Note: the PDK is modified. The flow below ran on ASAP7 with modified .lib files, in which the cells' delays, pin capacitances and power were randomly rescaled. The results are therefore not those of the original ASAP7. The other PDK files (.lef, .gds, wire RC) are unchanged.

File: config.mk
export PLATFORM = asap7
export DESIGN_NAME = mux_8_1_scanner
export DESIGN_NICKNAME = d
export VERILOG_FILES = /design/src/rtl/mux_8_1_scanner.sv
export SDC_FILE = /design/constraint.sdc
export NUM_CORES = 1
export LEC_CHECK = 0
export BUFFER_PORTS_ARGS = -buffer_cell BUFx4_ASAP7_75t_R
export CAP_MARGIN = 20
export CORE_MARGIN = 2
export CORE_UTILIZATION = 30
export CORNER = TC
export CTS_BUF_LIST = BUFx16f_ASAP7_75t_R
export CTS_CLUSTER_DIAMETER = 8
export DETAILED_ROUTE_END_ITERATION = 8
export GPL_TIMING_DRIVEN = 0
export PLACE_DENSITY = 0.5
export SYNTH_ARGS = -nofsm -noshare
export SYNTH_HDL_FRONTEND = slang
export SYNTH_SLANG_ARGS = --single-unit
export TC_NLDM_LIB_FILES = /design/modified/asap7sc7p5t_AO_RVT_TT_nldm_211120.lib /design/modified/asap7sc7p5t_INVBUF_RVT_TT_nldm_220122.lib /design/modified/asap7sc7p5t_OA_RVT_TT_nldm_211120.lib /design/modified/asap7sc7p5t_SIMPLE_RVT_TT_nldm_211120.lib /design/modified/asap7sc7p5t_SEQ_RVT_TT_nldm_220123.lib
File: constraint.sdc
# times in ps, capacitances in fF
create_clock -name clk -period 280 [get_ports clk]
set_input_delay 56 -clock clk [delete_from_list [all_inputs] [get_ports clk]]
set_output_delay 56 -clock clk [all_outputs]
set_load 1 [all_outputs]
File: src/rtl/mux_8_1_scanner.sv
`timescale 1ns/1ps
// mux_8_1_scanner: walks the enabled inputs of a downstream 8:1 mux in ascending
// order, samples each after a settle delay, and hands the rebuilt byte out on valid/ready.
module mux_8_1_scanner #(
  parameter int SETTLE = 1
) (
  input  logic       clk,
  input  logic       rst_n,
  input  logic       start,
  input  logic [7:0] chan_mask,
  input  logic       mux_out,
  output logic [2:0] sel,
  output logic       busy,
  output logic [7:0] data_out,
  output logic       data_valid,
  input  logic       data_ready
);

  if (SETTLE < 1 || SETTLE > 15) begin : g_settle_check
    $fatal(1, "mux_8_1_scanner: SETTLE must be in 1..15");
  end

  localparam logic [3:0] CNT_INIT = 4'(SETTLE - 1);

  typedef enum logic [1:0] {
    ST_IDLE,
    ST_SETTLE,
    ST_SAMPLE,
    ST_HOLD
  } state_t;

  state_t     state;
  logic [7:0] mask_q;
  logic [3:0] cnt;
  logic [7:0] mask_above;

  function automatic logic [2:0] lowest_set(input logic [7:0] m);
    logic [2:0] r;
    r = 3'd0;
    for (int i = 7; i >= 0; i--) begin
      if (m[i]) r = 3'(i);
    end
    return r;
  endfunction

  // Enabled channels strictly above the current one; empty means the walk is over.
  assign mask_above = mask_q & (8'hFE << sel);

  always_ff @(posedge clk or negedge rst_n) begin
    if (!rst_n) begin
      state      <= ST_IDLE;
      sel        <= 3'd0;
      busy       <= 1'b0;
      data_valid <= 1'b0;
      data_out   <= 8'h00;
      mask_q     <= 8'h00;
      cnt        <= 4'd0;
    end else begin
      case (state)
        ST_IDLE: begin
          if (start && chan_mask != 8'h00) begin
            mask_q   <= chan_mask;
            data_out <= 8'h00;
            sel      <= lowest_set(chan_mask);
            cnt      <= CNT_INIT;
            busy     <= 1'b1;
            state    <= ST_SETTLE;
          end
        end
        ST_SETTLE: begin
          if (cnt == 4'd0) state <= ST_SAMPLE;
          else             cnt   <= cnt - 4'd1;
        end
        ST_SAMPLE: begin
          data_out[sel] <= mux_out;
          if (mask_above != 8'h00) begin
            sel   <= lowest_set(mask_above);
            cnt   <= CNT_INIT;
            state <= ST_SETTLE;
          end else begin
            data_valid <= 1'b1;
            state      <= ST_HOLD;
          end
        end
        ST_HOLD: begin
          if (data_valid && data_ready) begin
            data_valid <= 1'b0;
            busy       <= 1'b0;
            sel        <= 3'd0;
            state      <= ST_IDLE;
          end
        end
        default: state <= ST_IDLE;
      endcase
    end
  end

endmodule

File: asap7_excerpts/config.mk
# From asap7/config.mk (excerpt)
# A value set with ?= is a default, which the design's own settings replace.
export DONT_USE_CELLS          = *x1p*_ASAP7* *xp*_ASAP7*
export DONT_USE_CELLS          += SDF* ICG*
export PLACE_DENSITY ?= 0.60
export MIN_ROUTING_LAYER       ?= M2
export MIN_CLK_ROUTING_LAYER   ?= M4
export MAX_ROUTING_LAYER       ?= M7
File: asap7_excerpts/tech.lef
# From asap7/lef/asap7_tech_1x_201209.lef (excerpt)
LAYER M1
  TYPE ROUTING ;
  DIRECTION VERTICAL ;
  PITCH 0.036 ;
  WIDTH 0.018 ;
END M1
LAYER M2
  TYPE ROUTING ;
  DIRECTION HORIZONTAL ;
  WIDTH 0.018 ;
  PITCH 0.045 0.036 ;
END M2
LAYER M3
  TYPE ROUTING ;
  DIRECTION VERTICAL ;
  PITCH 0.036 ;
  WIDTH 0.018 ;
END M3
LAYER M4
  TYPE ROUTING ;
  DIRECTION HORIZONTAL ;
  PITCH 0.048 ;
  WIDTH 0.024 ;
END M4
LAYER M5
  TYPE ROUTING ;
  DIRECTION VERTICAL ;
  PITCH 0.048 ;
  WIDTH 0.024 ;
END M5
LAYER M6
  TYPE ROUTING ;
  DIRECTION HORIZONTAL ;
  PITCH 0.064 ;
  WIDTH 0.032 ;
END M6
LAYER M7
  TYPE ROUTING ;
  DIRECTION VERTICAL ;
  PITCH 0.064 ;
  WIDTH 0.032 ;
  TYPE ROUTING ;
  DIRECTION VERTICAL ;
END M7
# From asap7/lef/asap7sc7p5t_28_R_1x_220121a.lef (excerpt)
SITE asap7sc7p5t
  CLASS CORE ;
  SIZE 0.054 BY 0.270 ;
END asap7sc7p5t
File: asap7_excerpts/setRC.tcl
# From asap7/setRC.tcl (excerpt)
# Resistance in kohm and capacitance in fF, per um of wire. Final timing uses extracted values instead.
set_layer_rc -layer M2 -resistance 4.62311E-02 -capacitance 1.84542E-01
set_layer_rc -layer M3 -resistance 3.63251E-02 -capacitance 1.53955E-01
set_layer_rc -layer M4 -resistance 2.03083E-02 -capacitance 1.89434E-01
set_layer_rc -layer M5 -resistance 1.93005E-02 -capacitance 1.71593E-01
set_layer_rc -layer M6 -resistance 1.18619E-02 -capacitance 1.76146E-01
set_layer_rc -layer M7 -resistance 1.25311E-02 -capacitance 1.47030E-01
set_wire_rc -signal -resistance 3.23151E-02 -capacitance 1.73323E-01
set_wire_rc -clock -resistance 5.13971E-02 -capacitance 1.44549E-01
File: asap7_excerpts/modified/cells.lib
/* modified .lib (not the original values) */
/* Excerpt of the modified library that the flow read. Cells: for some kinds of gate, the type with
   the most total area after synthesis of the first run. It also covers part of the worst setup path
   after synthesis of the first run. Some of that path's arcs have their delay table, with only the
   index points near the path's slews and loads. Where several tables fit an arc's edges, the
   slowest sets its delay; tables that set no delay on this path are left out. The other tables are
   samples, cut to their first index points. All files have the units and conditions of the first.
   Other cells, attributes and tables are omitted. */
/* /design/modified/asap7sc7p5t_AO_RVT_TT_nldm_211120.lib (modified) */
library (asap7sc7p5t_AO_RVT_TT_nldm_211120) {
  delay_model : table_lookup;
  capacitive_load_unit (1,ff);
  leakage_power_unit : "1pW";
  time_unit : "1ps";
  voltage_unit : "1V";
  nom_voltage : 0.7;
  lu_table_template (delay_template_7x7_x1) {
    variable_1 : input_net_transition;
    variable_2 : total_output_net_capacitance;
  }
  power_lut_template (power_template_7x7_x1) {
    variable_1 : input_transition_time;
    variable_2 : total_output_net_capacitance;
  }
  cell (AO32x1_ASAP7_75t_R) {
    area : 0.11664;
    pin (Y) {
      direction : output;
      function : "(A1 * A2 * A3) + (B1 * B2)";
      timing () {
        related_pin : "A3";
        timing_sense : positive_unate;
        timing_type : combinational;
        when : "(A1 * A2 * B1 * !B2)";
        cell_rise (delay_template_7x7_x1) {
          index_1 ("5, 10");
          index_2 ("0.72, 1.44, 2.88");
          values ( \
            "23.019, 26.7841, 33.2755", \
            "24.0355, 27.7982, 34.2898" \
          );
        }
      }
    }
    pin (A1) {
      direction : input;
      capacitance : 0.452159;
      rise_capacitance : 0.44866;
      fall_capacitance : 0.452159;
    }
    pin (A2) {
      direction : input;
      capacitance : 0.375185;
      rise_capacitance : 0.375185;
      fall_capacitance : 0.371864;
    }
    pin (A3) {
      direction : input;
      capacitance : 0.418794;
      rise_capacitance : 0.418794;
      fall_capacitance : 0.414946;
    }
    pin (B1) {
      direction : input;
      capacitance : 0.398746;
      rise_capacitance : 0.398746;
      fall_capacitance : 0.398733;
    }
    pin (B2) {
      direction : input;
      capacitance : 0.36102;
      rise_capacitance : 0.36102;
      fall_capacitance : 0.355927;
    }
  }
  cell (AOI21x1_ASAP7_75t_R) {
    area : 0.11664;
    leakage_power () {
      value : 307.241;
    }
    pin (Y) {
      direction : output;
      function : "(!A1 * !B) + (!A2 * !B)";
      timing () {
        related_pin : "A2";
        timing_sense : negative_unate;
        timing_type : combinational;
        cell_rise (delay_template_7x7_x1) {
          index_1 ("20, 40, 80");
          index_2 ("1.44, 2.88");
          values ( \
            "17.1697, 22.8172", \
            "21.3561, 27.8388", \
            "27.3163, 35.4464" \
          );
        }
      }
      internal_power () {
        related_pin : "B";
        when : "(!A1 * !A2)";
        rise_power (power_template_7x7_x1) {
          index_1 ("5, 10");
          index_2 ("0.36, 0.72");
          values ( \
            "0.230828, 0.23442", \
            "0.2256, 0.230067" \
          );
        }
      }
    }
    pin (A1) {
      direction : input;
      capacitance : 1.00127;
      rise_capacitance : 0.988947;
      fall_capacitance : 1.00127;
    }
    pin (A2) {
      direction : input;
      capacitance : 0.86696;
      rise_capacitance : 0.86696;
      fall_capacitance : 0.866219;
    }
    pin (B) {
      direction : input;
      capacitance : 1.02093;
      rise_capacitance : 1.02093;
      fall_capacitance : 1.01916;
    }
  }
}
/* /design/modified/asap7sc7p5t_INVBUF_RVT_TT_nldm_220122.lib (modified) */
library (asap7sc7p5t_INVBUF_RVT_TT_nldm_211120) {
  lu_table_template (delay_template_7x7_x1) {
    variable_1 : input_net_transition;
    variable_2 : total_output_net_capacitance;
  }
  power_lut_template (power_template_7x7_x1) {
    variable_1 : input_transition_time;
    variable_2 : total_output_net_capacitance;
  }
  cell (BUFx2_ASAP7_75t_R) {
    area : 0.0729;
    leakage_power () {
      value : 190.996;
    }
    pin (Y) {
      direction : output;
      function : "A";
      timing () {
        related_pin : "A";
        timing_sense : positive_unate;
        timing_type : combinational;
        cell_rise (delay_template_7x7_x1) {
          index_1 ("10, 20");
          index_2 ("1.44, 2.88");
          values ( \
            "14.7718, 17.3342", \
            "17.322, 19.9017" \
          );
        }
      }
    }
    pin (A) {
      direction : input;
      capacitance : 0.373995;
      rise_capacitance : 0.373995;
      fall_capacitance : 0.373961;
    }
  }
  cell (INVx1_ASAP7_75t_R) {
    area : 0.04374;
    leakage_power () {
      value : 118.177;
    }
    pin (Y) {
      direction : output;
      function : "!A";
      timing () {
        related_pin : "A";
        timing_sense : negative_unate;
        timing_type : combinational;
        cell_rise (delay_template_7x7_x1) {
          index_1 ("5, 10");
          index_2 ("0.72, 1.44");
          values ( \
            "5.38758, 7.67618", \
            "6.7855, 9.0604" \
          );
        }
      }
      internal_power () {
        related_pin : "A";
        rise_power (power_template_7x7_x1) {
          index_1 ("5, 10, 20");
          index_2 ("0.72, 1.44, 2.88");
          values ( \
            "0.0826717, 0.0848348, 0.0862961", \
            "0.0790412, 0.0810818, 0.0817068", \
            "0.0777682, 0.0790582, 0.0816224" \
          );
        }
      }
    }
    pin (A) {
      direction : input;
      capacitance : 0.440149;
      rise_capacitance : 0.440149;
      fall_capacitance : 0.439949;
    }
  }
}
/* /design/modified/asap7sc7p5t_OA_RVT_TT_nldm_211120.lib (modified) */
library (asap7sc7p5t_OA_RVT_TT_nldm_211120) {
  lu_table_template (delay_template_7x7_x1) {
    variable_1 : input_net_transition;
    variable_2 : total_output_net_capacitance;
  }
  cell (OA211x2_ASAP7_75t_R) {
    area : 0.11664;
    pin (Y) {
      direction : output;
      function : "(A1 * B * C) + (A2 * B * C)";
      timing () {
        related_pin : "C";
        timing_sense : positive_unate;
        timing_type : combinational;
        when : "(A1 * A2 * B)";
        cell_fall (delay_template_7x7_x1) {
          index_1 ("5, 10, 20");
          index_2 ("1.44, 2.88");
          values ( \
            "42.9267, 47.6304", \
            "44.8316, 49.5626", \
            "48.8406, 53.5666" \
          );
        }
      }
    }
    pin (A1) {
      direction : input;
      capacitance : 0.375831;
      rise_capacitance : 0.372005;
      fall_capacitance : 0.375831;
    }
    pin (A2) {
      direction : input;
      capacitance : 0.398019;
      rise_capacitance : 0.397821;
      fall_capacitance : 0.398019;
    }
    pin (B) {
      direction : input;
      capacitance : 0.303235;
      rise_capacitance : 0.303235;
      fall_capacitance : 0.298413;
    }
    pin (C) {
      direction : input;
      capacitance : 0.31143;
      rise_capacitance : 0.31143;
      fall_capacitance : 0.304809;
    }
  }
  cell (OA21x2_ASAP7_75t_R) {
    area : 0.10206;
    leakage_power () {
      value : 419.66;
    }
    pin (Y) {
      direction : output;
      function : "(A1 * B) + (A2 * B)";
    }
    pin (A1) {
      direction : input;
      capacitance : 0.427107;
      rise_capacitance : 0.421302;
      fall_capacitance : 0.427107;
    }
    pin (A2) {
      direction : input;
      capacitance : 0.450366;
      rise_capacitance : 0.449621;
      fall_capacitance : 0.450366;
    }
    pin (B) {
      direction : input;
      capacitance : 0.440944;
      rise_capacitance : 0.440944;
      fall_capacitance : 0.435135;
    }
  }
}
/* /design/modified/asap7sc7p5t_SIMPLE_RVT_TT_nldm_211120.lib (modified) */
library (asap7sc7p5t_SIMPLE_RVT_TT_nldm_211120) {
  lu_table_template (delay_template_7x7_x1) {
    variable_1 : input_net_transition;
    variable_2 : total_output_net_capacitance;
  }
  cell (AND3x1_ASAP7_75t_R) {
    area : 0.08748;
    leakage_power () {
      value : 218.649;
    }
    pin (Y) {
      direction : output;
      function : "(A * B * C)";
      timing () {
        related_pin : "A";
        timing_sense : positive_unate;
        timing_type : combinational;
        cell_rise (delay_template_7x7_x1) {
          index_1 ("5, 10, 20");
          index_2 ("0.72, 1.44");
          values ( \
            "19.4938, 22.8602", \
            "20.6471, 24.0555", \
            "23.1979, 26.5084" \
          );
        }
      }
    }
    pin (A) {
      direction : input;
      capacitance : 0.418726;
      rise_capacitance : 0.418262;
      fall_capacitance : 0.418726;
    }
    pin (B) {
      direction : input;
      capacitance : 0.392641;
      rise_capacitance : 0.392641;
      fall_capacitance : 0.384182;
    }
    pin (C) {
      direction : input;
      capacitance : 0.392126;
      rise_capacitance : 0.392126;
      fall_capacitance : 0.382887;
    }
  }
  cell (NAND2x1_ASAP7_75t_R) {
    area : 0.08748;
    leakage_power () {
      value : 166.961;
    }
    pin (Y) {
      direction : output;
      function : "(!A) + (!B)";
    }
    pin (A) {
      direction : input;
      capacitance : 0.901067;
      rise_capacitance : 0.901067;
      fall_capacitance : 0.868114;
    }
    pin (B) {
      direction : input;
      capacitance : 0.901201;
      rise_capacitance : 0.899847;
      fall_capacitance : 0.901201;
    }
  }
  cell (NAND2x2_ASAP7_75t_R) {
    area : 0.1458;
    pin (Y) {
      direction : output;
      function : "(!A) + (!B)";
      timing () {
        related_pin : "A";
        timing_sense : negative_unate;
        timing_type : combinational;
        cell_fall (delay_template_7x7_x1) {
          index_1 ("20, 40, 80");
          index_2 ("1.44, 2.88");
          values ( \
            "10.524, 13.0343", \
            "13.0704, 16.1821", \
            "16.0607, 20.2998" \
          );
        }
      }
    }
    pin (A) {
      direction : input;
      capacitance : 1.74907;
      rise_capacitance : 1.74907;
      fall_capacitance : 1.68126;
    }
    pin (B) {
      direction : input;
      capacitance : 1.85596;
      rise_capacitance : 1.85471;
      fall_capacitance : 1.85596;
    }
  }
  cell (NOR2x1_ASAP7_75t_R) {
    area : 0.08748;
    leakage_power () {
      value : 158.381;
    }
    pin (Y) {
      direction : output;
      function : "(!A * !B)";
      timing () {
        related_pin : "A";
        timing_sense : negative_unate;
        timing_type : combinational;
        cell_rise (delay_template_7x7_x1) {
          index_1 ("5, 10, 20");
          index_2 ("0.72, 1.44, 2.88");
          values ( \
            "6.83716, 8.90402, 12.9758", \
            "7.94484, 10.028, 14.1209", \
            "9.70351, 12.0216, 16.1364" \
          );
        }
      }
    }
    pin (A) {
      direction : input;
      capacitance : 0.881197;
      rise_capacitance : 0.848094;
      fall_capacitance : 0.881197;
    }
    pin (B) {
      direction : input;
      capacitance : 0.895118;
      rise_capacitance : 0.895118;
      fall_capacitance : 0.892945;
    }
  }
  cell (OR3x1_ASAP7_75t_R) {
    area : 0.08748;
    leakage_power () {
      value : 195.597;
    }
    pin (Y) {
      direction : output;
      function : "(A) + (B) + (C)";
      timing () {
        related_pin : "C";
        timing_sense : positive_unate;
        timing_type : combinational;
        cell_fall (delay_template_7x7_x1) {
          index_1 ("10, 20");
          index_2 ("0.72, 1.44");
          values ( \
            "32.2721, 36.2646", \
            "34.5904, 38.5773" \
          );
        }
      }
    }
    pin (A) {
      direction : input;
      capacitance : 0.591509;
      rise_capacitance : 0.591509;
      fall_capacitance : 0.589412;
    }
    pin (B) {
      direction : input;
      capacitance : 0.553062;
      rise_capacitance : 0.541743;
      fall_capacitance : 0.553062;
    }
    pin (C) {
      direction : input;
      capacitance : 0.553348;
      rise_capacitance : 0.540973;
      fall_capacitance : 0.553348;
    }
  }
  cell (TIEHIx1_ASAP7_75t_R) {
    area : 0.04374;
    leakage_power () {
      value : 1.14865;
    }
    pin (H) {
      direction : output;
      function : "1";
    }
  }
}
/* /design/modified/asap7sc7p5t_SEQ_RVT_TT_nldm_220123.lib (modified) */
library (asap7sc7p5t_SEQ_RVT_TT_nldm_220123) {
  lu_table_template (delay_template_7x7) {
    variable_1 : input_net_transition;
    variable_2 : total_output_net_capacitance;
  }
  power_lut_template (passive_power_template_7x1) {
    variable_1 : input_transition_time;
  }
  cell (DFFASRHQNx1_ASAP7_75t_R) {
    area : 0.37908;
    leakage_power () {
      value : 542.483;
    }
    pin (QN) {
      direction : output;
      function : "IQN";
      timing () {
        related_pin : "CLK";
        timing_sense : non_unate;
        timing_type : rising_edge;
        cell_rise (delay_template_7x7) {
          index_1 ("5, 10, 20");
          index_2 ("1.44, 2.88, 5.76, 11.52");
          values ( \
            "64.9435, 74.7518, 90.975, 118.895", \
            "66.9249, 76.74, 92.9642, 120.885", \
            "70.8035, 80.608, 96.8265, 124.77" \
          );
        }
      }
    }
    pin (CLK) {
      direction : input;
      capacitance : 0.45827;
      rise_capacitance : 0.45827;
      fall_capacitance : 0.456485;
      internal_power () {
        when : "(!D * !RESETN * !SETN * !QN)";
        rise_power (passive_power_template_7x1) {
          index_1 ("5, 10");
          values ( \
            "0.296386, 0.29316" \
          );
        }
      }
    }
    pin (D) {
      direction : input;
      capacitance : 0.556062;
      rise_capacitance : 0.556062;
      fall_capacitance : 0.553167;
    }
    pin (RESETN) {
      direction : input;
      capacitance : 0.732392;
      rise_capacitance : 0.732392;
      fall_capacitance : 0.729951;
    }
    pin (SETN) {
      direction : input;
      capacitance : 1.06866;
      rise_capacitance : 1.06647;
      fall_capacitance : 1.06866;
    }
    ff (IQN,IQNN) {
      clear : "!SETN";
      clocked_on : "CLK";
      next_state : "!D";
      preset : "!RESETN";
    }
  }
}
(results with the modified .lib)
* Word level (Yosys, flattened, before mapping)
Index checks and enable logic that the tools add are counted.
** Word-level totals
- Register bits after elaboration :: 27
- Bits of input ports :: 13
- Output and inout port bits :: 13
- Logic and storage cells :: 79
** Cells by class
- $add $sub $neg :: 1
- $lt $le $gt $ge :: 2
- Eq/ne operators :: 9
- Shift operators :: 1
- Muxes and demuxes :: 39
- Bitwise gates (word level) :: 1
- Reduce and logical (&&, ||, !) cells :: 19
** Operator list (number)
- 3-bit two-way mux :: 19
- 8-bit case mux with 2 select lines :: 1
- 8-bit nonzero test :: 2
- 4-bit two-way mux :: 3
- 2-bit inequality test (second input constant) :: 6
- 4-bit case mux with 3 select lines :: 1
- 3-bit case mux with 3 select lines :: 1
- 3-bit AND reduction :: 3
- 8-bit bitwise AND :: 1
- 8-bit bitwise mux :: 1
- 2-bit two-way mux :: 4
- 8-bit two-way mux :: 1
- 2-bit case mux with 4 select lines :: 1
- 4-bit AND reduction :: 2
- 8-bit by 3-bit << shifter with 8-bit output (first input constant) :: 1
- 2-bit nonzero test :: 3
- 3-bit nonzero test :: 2
- 2-bit equality test (second input constant) :: 2
- 4-bit logical NOT :: 1
- 3-bit by 4-bit less-than comparator with 1-bit output (second input constant) :: 1
- 1-bit two-way mux :: 4
- 1-bit case mux with 2 select lines :: 2
- 2-bit AND reduction :: 2
- 4-bit by 1-bit subtractor with 4-bit output (second input constant) :: 1
- other kinds (5) :: 7

* Depth between registers and ports, before layout
Gate-level depths: netlist of the first run.
- Depth after elaboration :: 12
- Mapped depth :: 8
- Gate-level depth less buffers :: 6

* Worst setup path after synthesis of the first run
OpenSTA, ideal clock, no wires.
- Path kind :: register -> register
- Start point :: register sel[1]
- End point :: register cnt[2]
- Library setup time :: 21.0 ps
- Arrival :: 254.0 ps
- Data required time :: 259.0 ps
- Path slack :: 5.0 ps
- Cell stages (with the launch flop) :: 8
- Buffers on the path :: 1
- Period minus slack after synthesis :: 275.0 ps
- Path through :: DFFASRHQNx1 > NAND2x2 > OR3x1 > OA211x2 > AOI21x1 > AO21x1 > AO32x1 > BUFx2
** On the way
- Cells in the longest elaborated chain, start to end :: 5
** Ends and longest elaborated chain
- start, declared :: RTL line 12 : output logic [2:0] sel,
- start signal, assigned :: RTL line 64 : sel <= lowest_set(chan_mask);
- start signal, assigned :: RTL line 77 : sel <= lowest_set(mask_above);
- 8-bit by 3-bit << shifter with 8-bit output :: RTL line 47 : assign mask_above = mask_q & (8'hFE << sel);
- 8-bit bitwise AND :: RTL line 47
- 8-bit nonzero test :: RTL line 76 : if (mask_above != 8'h00) begin
- 2-bit inequality test (no line)
- 4-bit AND reduction (no line)
- end signal, assigned :: RTL line 72 : else cnt <= cnt - 4'd1;
- end, declared :: RTL line 34 : logic [3:0] cnt;
Every way passes these cells.
A chain may end at the register's enable or synchronous reset.

* Final worst setup path of the first run
- Start point :: register sel[2]
- End point :: register cnt[2]
Same word-level chain as after synthesis.

* Use of the excerpt's cells after synthesis of the first run
** Cells by type
- DFFASRHQNx1 :: number 26, area of all instances 9.856 sq um
- AOI21x1 :: number 10, area of all instances 1.166 sq um
- INVx1 :: number 26, area of all instances 1.137 sq um
- NAND2x1 :: number 13, area of all instances 1.137 sq um
- NOR2x1 :: number 12, area of all instances 1.050 sq um
- BUFx2 :: number 13, area of all instances 0.948 sq um
- AND3x1 :: number 10, area of all instances 0.875 sq um
- AO32x1 :: number 7, area of all instances 0.816 sq um
- OA21x2 :: number 8, area of all instances 0.816 sq um
- OR3x1 :: number 7, area of all instances 0.612 sq um
- OA211x2 :: number 2, area of all instances 0.233 sq um
- NAND2x2 :: number 1, area of all instances 0.146 sq um
- TIEHIx1 :: number 1, area of all instances 0.044 sq um
- types not in the excerpt (15) :: number 51, area of all instances 5.336 sq um
- total :: number 187, area of all instances 24.174 sq um

* Slew, load and delay along the worst setup path after synthesis of the first run
OpenSTA, ideal clock, no wires.
** Start of the path
- Path kind :: register -> register
- Launch clock arrival :: 0.0 ps
** Arcs
- DFFASRHQNx1 :: pins CLK to QN, transitions rise to rise, input transition 0.0 ps, fanout 5, load capacitance 3.58 fF, arc delay 76.7 ps
- NAND2x2 :: pins A to Y, transitions rise to fall, input transition 51.9 ps, fanout 4, load capacitance 2.17 fF, arc delay 15.7 ps
- OR3x1 :: pins C to Y, transitions fall to fall, input transition 15.9 ps, fanout 3, load capacitance 1.08 fF, arc delay 35.6 ps
- OA211x2 :: pins C to Y, transitions fall to fall, input transition 16.3 ps, fanout 4, load capacitance 2.48 fF, arc delay 50.8 ps
- AOI21x1 :: pins A2 to Y, transitions fall to rise, input transition 22.2 ps, fanout 3, load capacitance 1.79 fF, arc delay 19.0 ps
- AO21x1 :: pins A2 to Y, transitions rise to rise, input transition 24.2 ps, fanout 1, load capacitance 0.42 fF, arc delay 20.7 ps
- AO32x1 :: pins A3 to Y, transitions rise to rise, input transition 8.8 ps, fanout 1, load capacitance 0.37 fF, arc delay 22.0 ps
- BUFx2 :: pins A to Y, transitions rise to rise, input transition 11.1 ps, fanout 1, load capacitance 0.56 fF, arc delay 13.5 ps
** At the end point
- Arrival :: 254.0 ps
- Data required time :: 259.0 ps
- Path slack :: 5.0 ps

(results with the modified .lib)
==> results of run 1 <==
-- cells in the mapped netlist --
library cell	instances	share of area, %
DFFASRHQNx1	26	41
INVx1	26	4.7
AO21x1	13	4.7
BUFx2	13	3.9
NAND2x1	13	4.7
NOR2x1	12	4.3
AND3x1	10	3.6
AOI21x1	10	4.8
AND2x2	8	2.9
OA21x2	8	3.4
AO32x1	7	3.4
OAI21x1	7	3.4
OR3x1	7	2.5
OR4x1	6	2.5
AO221x1	3	1.8
OR2x2	3	1.1
AO22x1	2	1.1
AOI22x1	2	1.2
OA211x2	2	0.97
AND2x4	1	0.60
AND4x1	1	0.42
AND5x1	1	0.48
AO21x2	1	0.42
AO33x2	1	0.60
BUFx6f	1	0.60
INVx2	1	0.24
NAND2x2	1	0.60
TIEHIx1	1	0.18
-- per-stage QoR --
stage	TNS, ps	std cells	setup slack (ps)	hold slack, ps	utilization (%)
6_report	0	305	3.37	27.7	40.1
5_1_grt	-13.5	305	-6.79	28.7	40.1
4_1_cts	0	305	1.21	29.1	40.1
3_5_place_dp	-39.0	300	-14.8	58.6	38.4
3_3_place_gp	-35.2	300	-12.9	58.6	38.4
2_1_floorplan	0	212	4.99	31.7	-
-- timing repair --
action,4_1_cts,5_1_grt
cloned,0,0
pin swaps,3,2
endpoints found under the setup margin,4,3
setup buffers,2,0
gates resized for setup,0,1
-- placed cells by master (no fill, tap or decap), types with 10 or more instances in the layout --
cell type / count
TIEHIx1: 26
DFFASRHQNx1: 26
AND3x1: 10
BUFx2: 12
AOI21x1: 10
BUFx4: 24
NAND2x1: 13
INVx1: 26
AO21x1: 13
NOR2x1: 12
-- per-layer routing --
metal  part of all wire (%)  GRT usage (%)  vias up  routed length, um
M7                        0              0        -                  0
M6                        0              0        0                  0
M5                      1.9           1.00        0                 10
M4                      7.8           1.52       12                 40
M3                       45           7.15       74                233
M2                       45           9.03      996                230
M1                        -              -      720                  -
-- kinds of logic (layout without fill, tap and decap cells) --
kind of cell,after synthesis,in the layout
simple gates,63,63
other cells,1,26
flops,26,26
buf+inv,41,70
compound gates,56,56
-- power breakdown --
group,internal (W),switching (W),total (W)
combinational,0.000178,0.000208,0.000386
clock,0.0000507,0.0000353,0.0000860
sequential,0.000192,0.0000260,0.000218
-- state kept, by name, indices dropped and copies added, names as in the netlist --
register,count
cnt,4
data_out,8
busy,1
sel,3
state,2
mask_q,7
data_valid,1
-- worst reg2reg max path, stage by stage, from the launching register on --
cell,delay (ps)
DFFASRHQNx1,61
BUFx6f,17
NAND2x2,12
OR3x1,36
OA211x2,52
AOI21x1,21
AO21x1,22
AO32x1,23
BUFx3,13
-- worst min path at each step --
stage | from | endpoint | cells after the start
after floorplan | rst_n | busy | 0
after global routing | rst_n | data_out[1] | 1
after detailed placement | rst_n | busy | 1
after CTS | rst_n | busy | 1
after global placement | rst_n | busy | 1
final | rst_n | data_out[1] | 1
-- cell type report --
type | instances | area [um^2] | area share, %
multi-input cells | 119 | 12.0 | 38.8
flip-flops and latches | 26 | 9.86 | 31.9
repair buffers | 26 | 2.74 | 8.88
well taps | 64 | 1.87 | 6.05
inverters | 27 | 1.20 | 3.88
tie cells | 26 | 1.14 | 3.69
plain buffers | 14 | 1.11 | 3.59
clock buffers | 3 | 0.962 | 3.12
==> reports/metrics.yaml, run 1 <==
critical_path:
  path_delay_family: "compound AO/OA/AOI/OAI gates"
  crit_end: "cnt[2]"
  crit_start: "sel[2]"
  worst_path_max_delay_cell: "DFFASRHQNx1"
  arrival_ps: 286
  worstPathMaxFanout: 6
  cp-end-kind: "register"
  start_kind: "register"
  r2r_slack_ps: 3
  cp_num_cells: 8
  r2r_start: "sel[2]"
  worst_r2r_endpoint: "cnt[2]"
  r2r_cells: 8
  path_buf_inv: 2
  crit_path_max_incr_delay_ps: 61
  crit_chain: "BUFx6f, NAND2x2, OR3x1, OA211x2, AOI21x1, AO21x1, AO32x1, BUFx3"
  crit_required_ps: 289
  path_class: "reg2reg"
grt:
  grt.overflow.total: 0
  grt_first_pass_wirelength_um: 825
  groute.usage.overall_pct: 3.83
  grt_start_max_net_pins: 27
  grt_pass1_vias: 1622
die:
  rows: 32
  initial_core_util_pct: 31.4
  dieArea_um2: 168
  core_um2: 77.0
  num_io_pins: 26
  die_y_um: 13.0
  die_w_um: 13.0
run_status:
  status: "finished clean"
cts:
  tritoncts: "done"
  clkSlewWorstSetupHoldPaths_ps: 11
  clock_tree.root_cell: "BUFx16f"
  insertion_delay_ps: 30
  htree_levels: 1
  cts_made_buffers: 3
  cts_buffer_depth: 2
  cts_sinks: 26
  postCtsHoldBufs: 0
synthesis:
  avgSynthCellArea_um2: 0.129
  synth-xor-area-share_pct: 0
  synth_area_um2: 24.2
  synth-adder-area-share_pct: 0
  syn_inst: 187
  synth.distinct_cells: 28
  ys_seq_area_share_pct: 40.8
  synth_comb_area_leader: "compound AO/OA/AOI/OAI gates"
  synthSimpleGateAreaFrac_pct: 23.8
  synth_seq_cells: 26
  synth_compound_area_share_pct: 25.8
  ys_warn_count: 1
cells_and_area:
  n_antenna_cell: 0
  drive_gt1_share_pct: 28.6
  final_area_um2: 30.9
  n_fill_cell: 404
  area_delta_synth_final_pct: 27.6
  fin_nets: 256
route:
  ant_nets: 0
  vias_per_cell: 5.91
  drt_iter0_drc: 40
  wire_per_inst_um: 1.69
  vias: 1802
  drt_pre_antenna_iters: 4
  postRouteWirelength_um: 515
  remaining_drc_errors: 0
placed_design:
  gp_congestion: 0.528
  io_buffers: 24
  hpwl_um: 410
  post_dp_cell_area_um2: 29.6
min_path:
  hp-class: "in2async"
sta:
  relSlewSlack_pct: 78.9
  finalMaxSlewViolations: 0
  setup_viol: 0
  finalHoldViolCount: 0
  fmax_ghz: 3.61
  finalCriticalPeriod_ps: 277
  fin_crit_sh_pct: 98.8
  worstMarginPinSlew_ps: 67.5
  skew_ps: 3.18
  rsz0062_at_grt: "yes"
power_and_ir_drop:
  ir_worst_vdd_uv: 4050
  power_leakage_nw: 40.7
  power_w: 0.000690
  p_per_area_nw_per_um2: 22400
job:
  maxCapViolCount: 0
Power figures use the tool's default switching activity.
==> run 2, diff against run 1 <==
--- a/config.mk
+++ b/config.mk
@@ -14,7 +14,6 @@
 export CTS_CLUSTER_DIAMETER = 8
 export DETAILED_ROUTE_END_ITERATION = 8
 export GPL_TIMING_DRIVEN = 0
-export PLACE_DENSITY = 0.5
 export SYNTH_ARGS = -nofsm -noshare
 export SYNTH_HDL_FRONTEND = slang
 export SYNTH_SLANG_ARGS = --single-unit
(results with the modified .lib)
==> run 2 against run 1 <==
Effect of this change: clock power increased by 2%; final cell count grew 0.66%; non-clock buffer count up 1; critical endpoint is now sel[0]; first-iteration DRC count fell by 7.5%; global-route usage shrank 0.25 points; fmax barely moved; largest cell class unchanged; highest routed layer unchanged.
==> reports/metrics.yaml, run 2 (synthesized netlist as in run 1, its figures left out) <==
cts:
  cts_made_buffers: 3
  postCtsHoldBufs: 0
  htree_levels: 1
  insertion_delay_ps: 28
  clkSlewWorstSetupHoldPaths_ps: 9
  cts_buffer_depth: 2
  cts_sinks: 26
  clock_tree.root_cell: "BUFx16f"
  tritoncts: "done"
cells_and_area:
  largest_register: "data_out"
  final_area_um2: 31.1
  final_util_pct: 40.4
  n_antenna_cell: 0
  final_cell_mix: "INVx1, DFFASRHQNx1, TIEHIx1"
  reg_top3: "data_out x8, mask_q x7, cnt x4"
  fin_nets: 257
  largest_reg_flops: 8
  area_delta_synth_final_pct: 28.5
  drive_gt1_share_pct: 29.2
grt:
  grt_start_max_net_pins: 27
  use_m4_pct: 1.40
  groute.usage.overall_pct: 3.58
  m2_usage_pct: 8.34
  use_m3_pct: 6.46
  grt_pass1_vias: 1626
  grt_first_pass_wirelength_um: 786
  grt.overflow.total: 0
  busiest_layer: "M2"
power_and_ir_drop:
  power.internal_w: 0.000425
  pwr-share-clk_pct: 12.6
  seqPwrFrac_pct: 31.4
  power_leakage_nw: 41.1
  combPwrFrac_pct: 56.0
  sw_frac_of_total_pct: 38.8
  ir_worst_vdd_uv: 4330
  p_sw_w: 0.000269
  p_per_area_nw_per_um2: 22400
route:
  drt_iter0_drc: 37
  drt_pre_antenna_iters: 3
  remaining_drc_errors: 0
  ant_nets: 0
  postRouteWirelength_um: 485
  wire_per_inst_um: 1.58
  vias_per_cell: 5.76
  vias: 1768
sta:
  finalMaxSlewViolations: 0
  finalCriticalPeriod_ps: 277
  setup_ws_ps: 3.40
  setup_viol: 0
  fmax_ghz: 3.62
  finalHoldViolCount: 0
  worstMarginPinSlew_ps: 64.2
  rsz0062_at_grt: "yes"
  relSlewSlack_pct: 79.9
  skew_ps: 1.84
  fin_crit_sh_pct: 98.8
critical_path:
  start_kind: "register"
  arrival_ps: 298
  worst_path_max_delay_cell: "DFFASRHQNx1"
  cpMostUsedCell: "OR3x1"
  crit_path_max_incr_delay_ps: 62
  path_class: "reg2reg"
  crit_required_ps: 302
  cp-end-kind: "register"
  path_delay_family: "simple AND/OR/NAND/NOR gates"
  crit_chain: "BUFx6f, NAND2x2, OR3x1, OA211x2, AO21x2, OR3x1, AND2x4"
  path_buf_inv: 1
  worstPathMaxFanout: 6
placed_design:
  dp_slack_ps: -10.8
  post_dp_cell_area_um2: 29.6
  io_buffers: 24
  hpwl_um: 389
  gp_congestion: 0.539
die:
  core_um2: 77.0
  num_io_pins: 26
  die_w_um: 13.0
  rows: 32
  dieArea_um2: 168
  die_y_um: 13.0
  initial_core_util_pct: 31.4
job:
  maxCapViolCount: 0
min_path:
  hp-class: "in2async"
run_status:
  status: "finished clean"
## run 2: worst paths after layout
path | cells past startpoint | start | slack [ps] | endpoint
worst max-delay path | 7 | sel[2] | 3 | sel[0]
worst max register to register | 7 | sel[2] | 3 | sel[0]
worst min register to register | 1 | busy | 62 | busy
max in group asynchronous | 1 | rst_n | 235 | sel[0]
worst min-delay path | 1 | rst_n | 30 | mask_q[7]
min in group clk | 2 | chan_mask[6] | 52 | mask_q[6]
## run 2: stage by stage
stage                     hold WS (ps)  cells  total power, W  setup TNS (ps)
after detailed placement          58.9    300        0.000597           -34.2
after global routing              28.1    307        0.000729           -13.2
final                             29.6    307        0.000695               0
after CTS                         29.7    305        0.000691               0
after global placement            58.9    300        0.000595           -31.7
after floorplan                   31.7    212        0.000521               0
## run 2: routing by layer
layer  wire, um  vias to the layer above  part of all wire [%]
M7            0                        -                     0
M6            0                        0                     0
M5           18                        0                   3.7
M4           45                       11                   9.3
M3          215                       70                    44
M2          205                      964                    42
M1            -                      723                     -
## run 2: cell type report
cell class                 count  area, um^2
fill                         407        45.9
multi-input combinational    119        12.0
sequential                    26        9.86
timing repair buffer          27        2.89
tap                           64        1.87
inverter                      27        1.20
tie                           26        1.14
buffer                        14        1.12
clock buffer                   3       0.962
clock inverter                 1      0.0583
## run 2: power groups by stage
| stage | Sequential (W) | Clock, W | Combinational (W) |
|---|---|---|---|
| after floorplan | 0.000220 | 0 | 0.000301 |
| after global placement | 0.000224 | 0 | 0.000370 |
| after detailed placement | 0.000225 | 0 | 0.000372 |
| after CTS | 0.000220 | 0.0000898 | 0.000381 |
| after global routing | 0.000222 | 0.0000924 | 0.000415 |
| final | 0.000218 | 0.0000875 | 0.000389 |
## run 2: repair_timing
action                     4_1_cts  5_1_grt
setup buffers                    1        2
setup endpoints to repair        4        4
gates resized for setup          0        2
pin swaps                        1        6
## run 2: worst register-to-register path, delay by kind of cell (launching register included)
family / cells / stage delay [ps]
buf+inv: 1 / 17
flops: 1 / 62
simple gates: 4 / 102
compound gates: 2 / 90
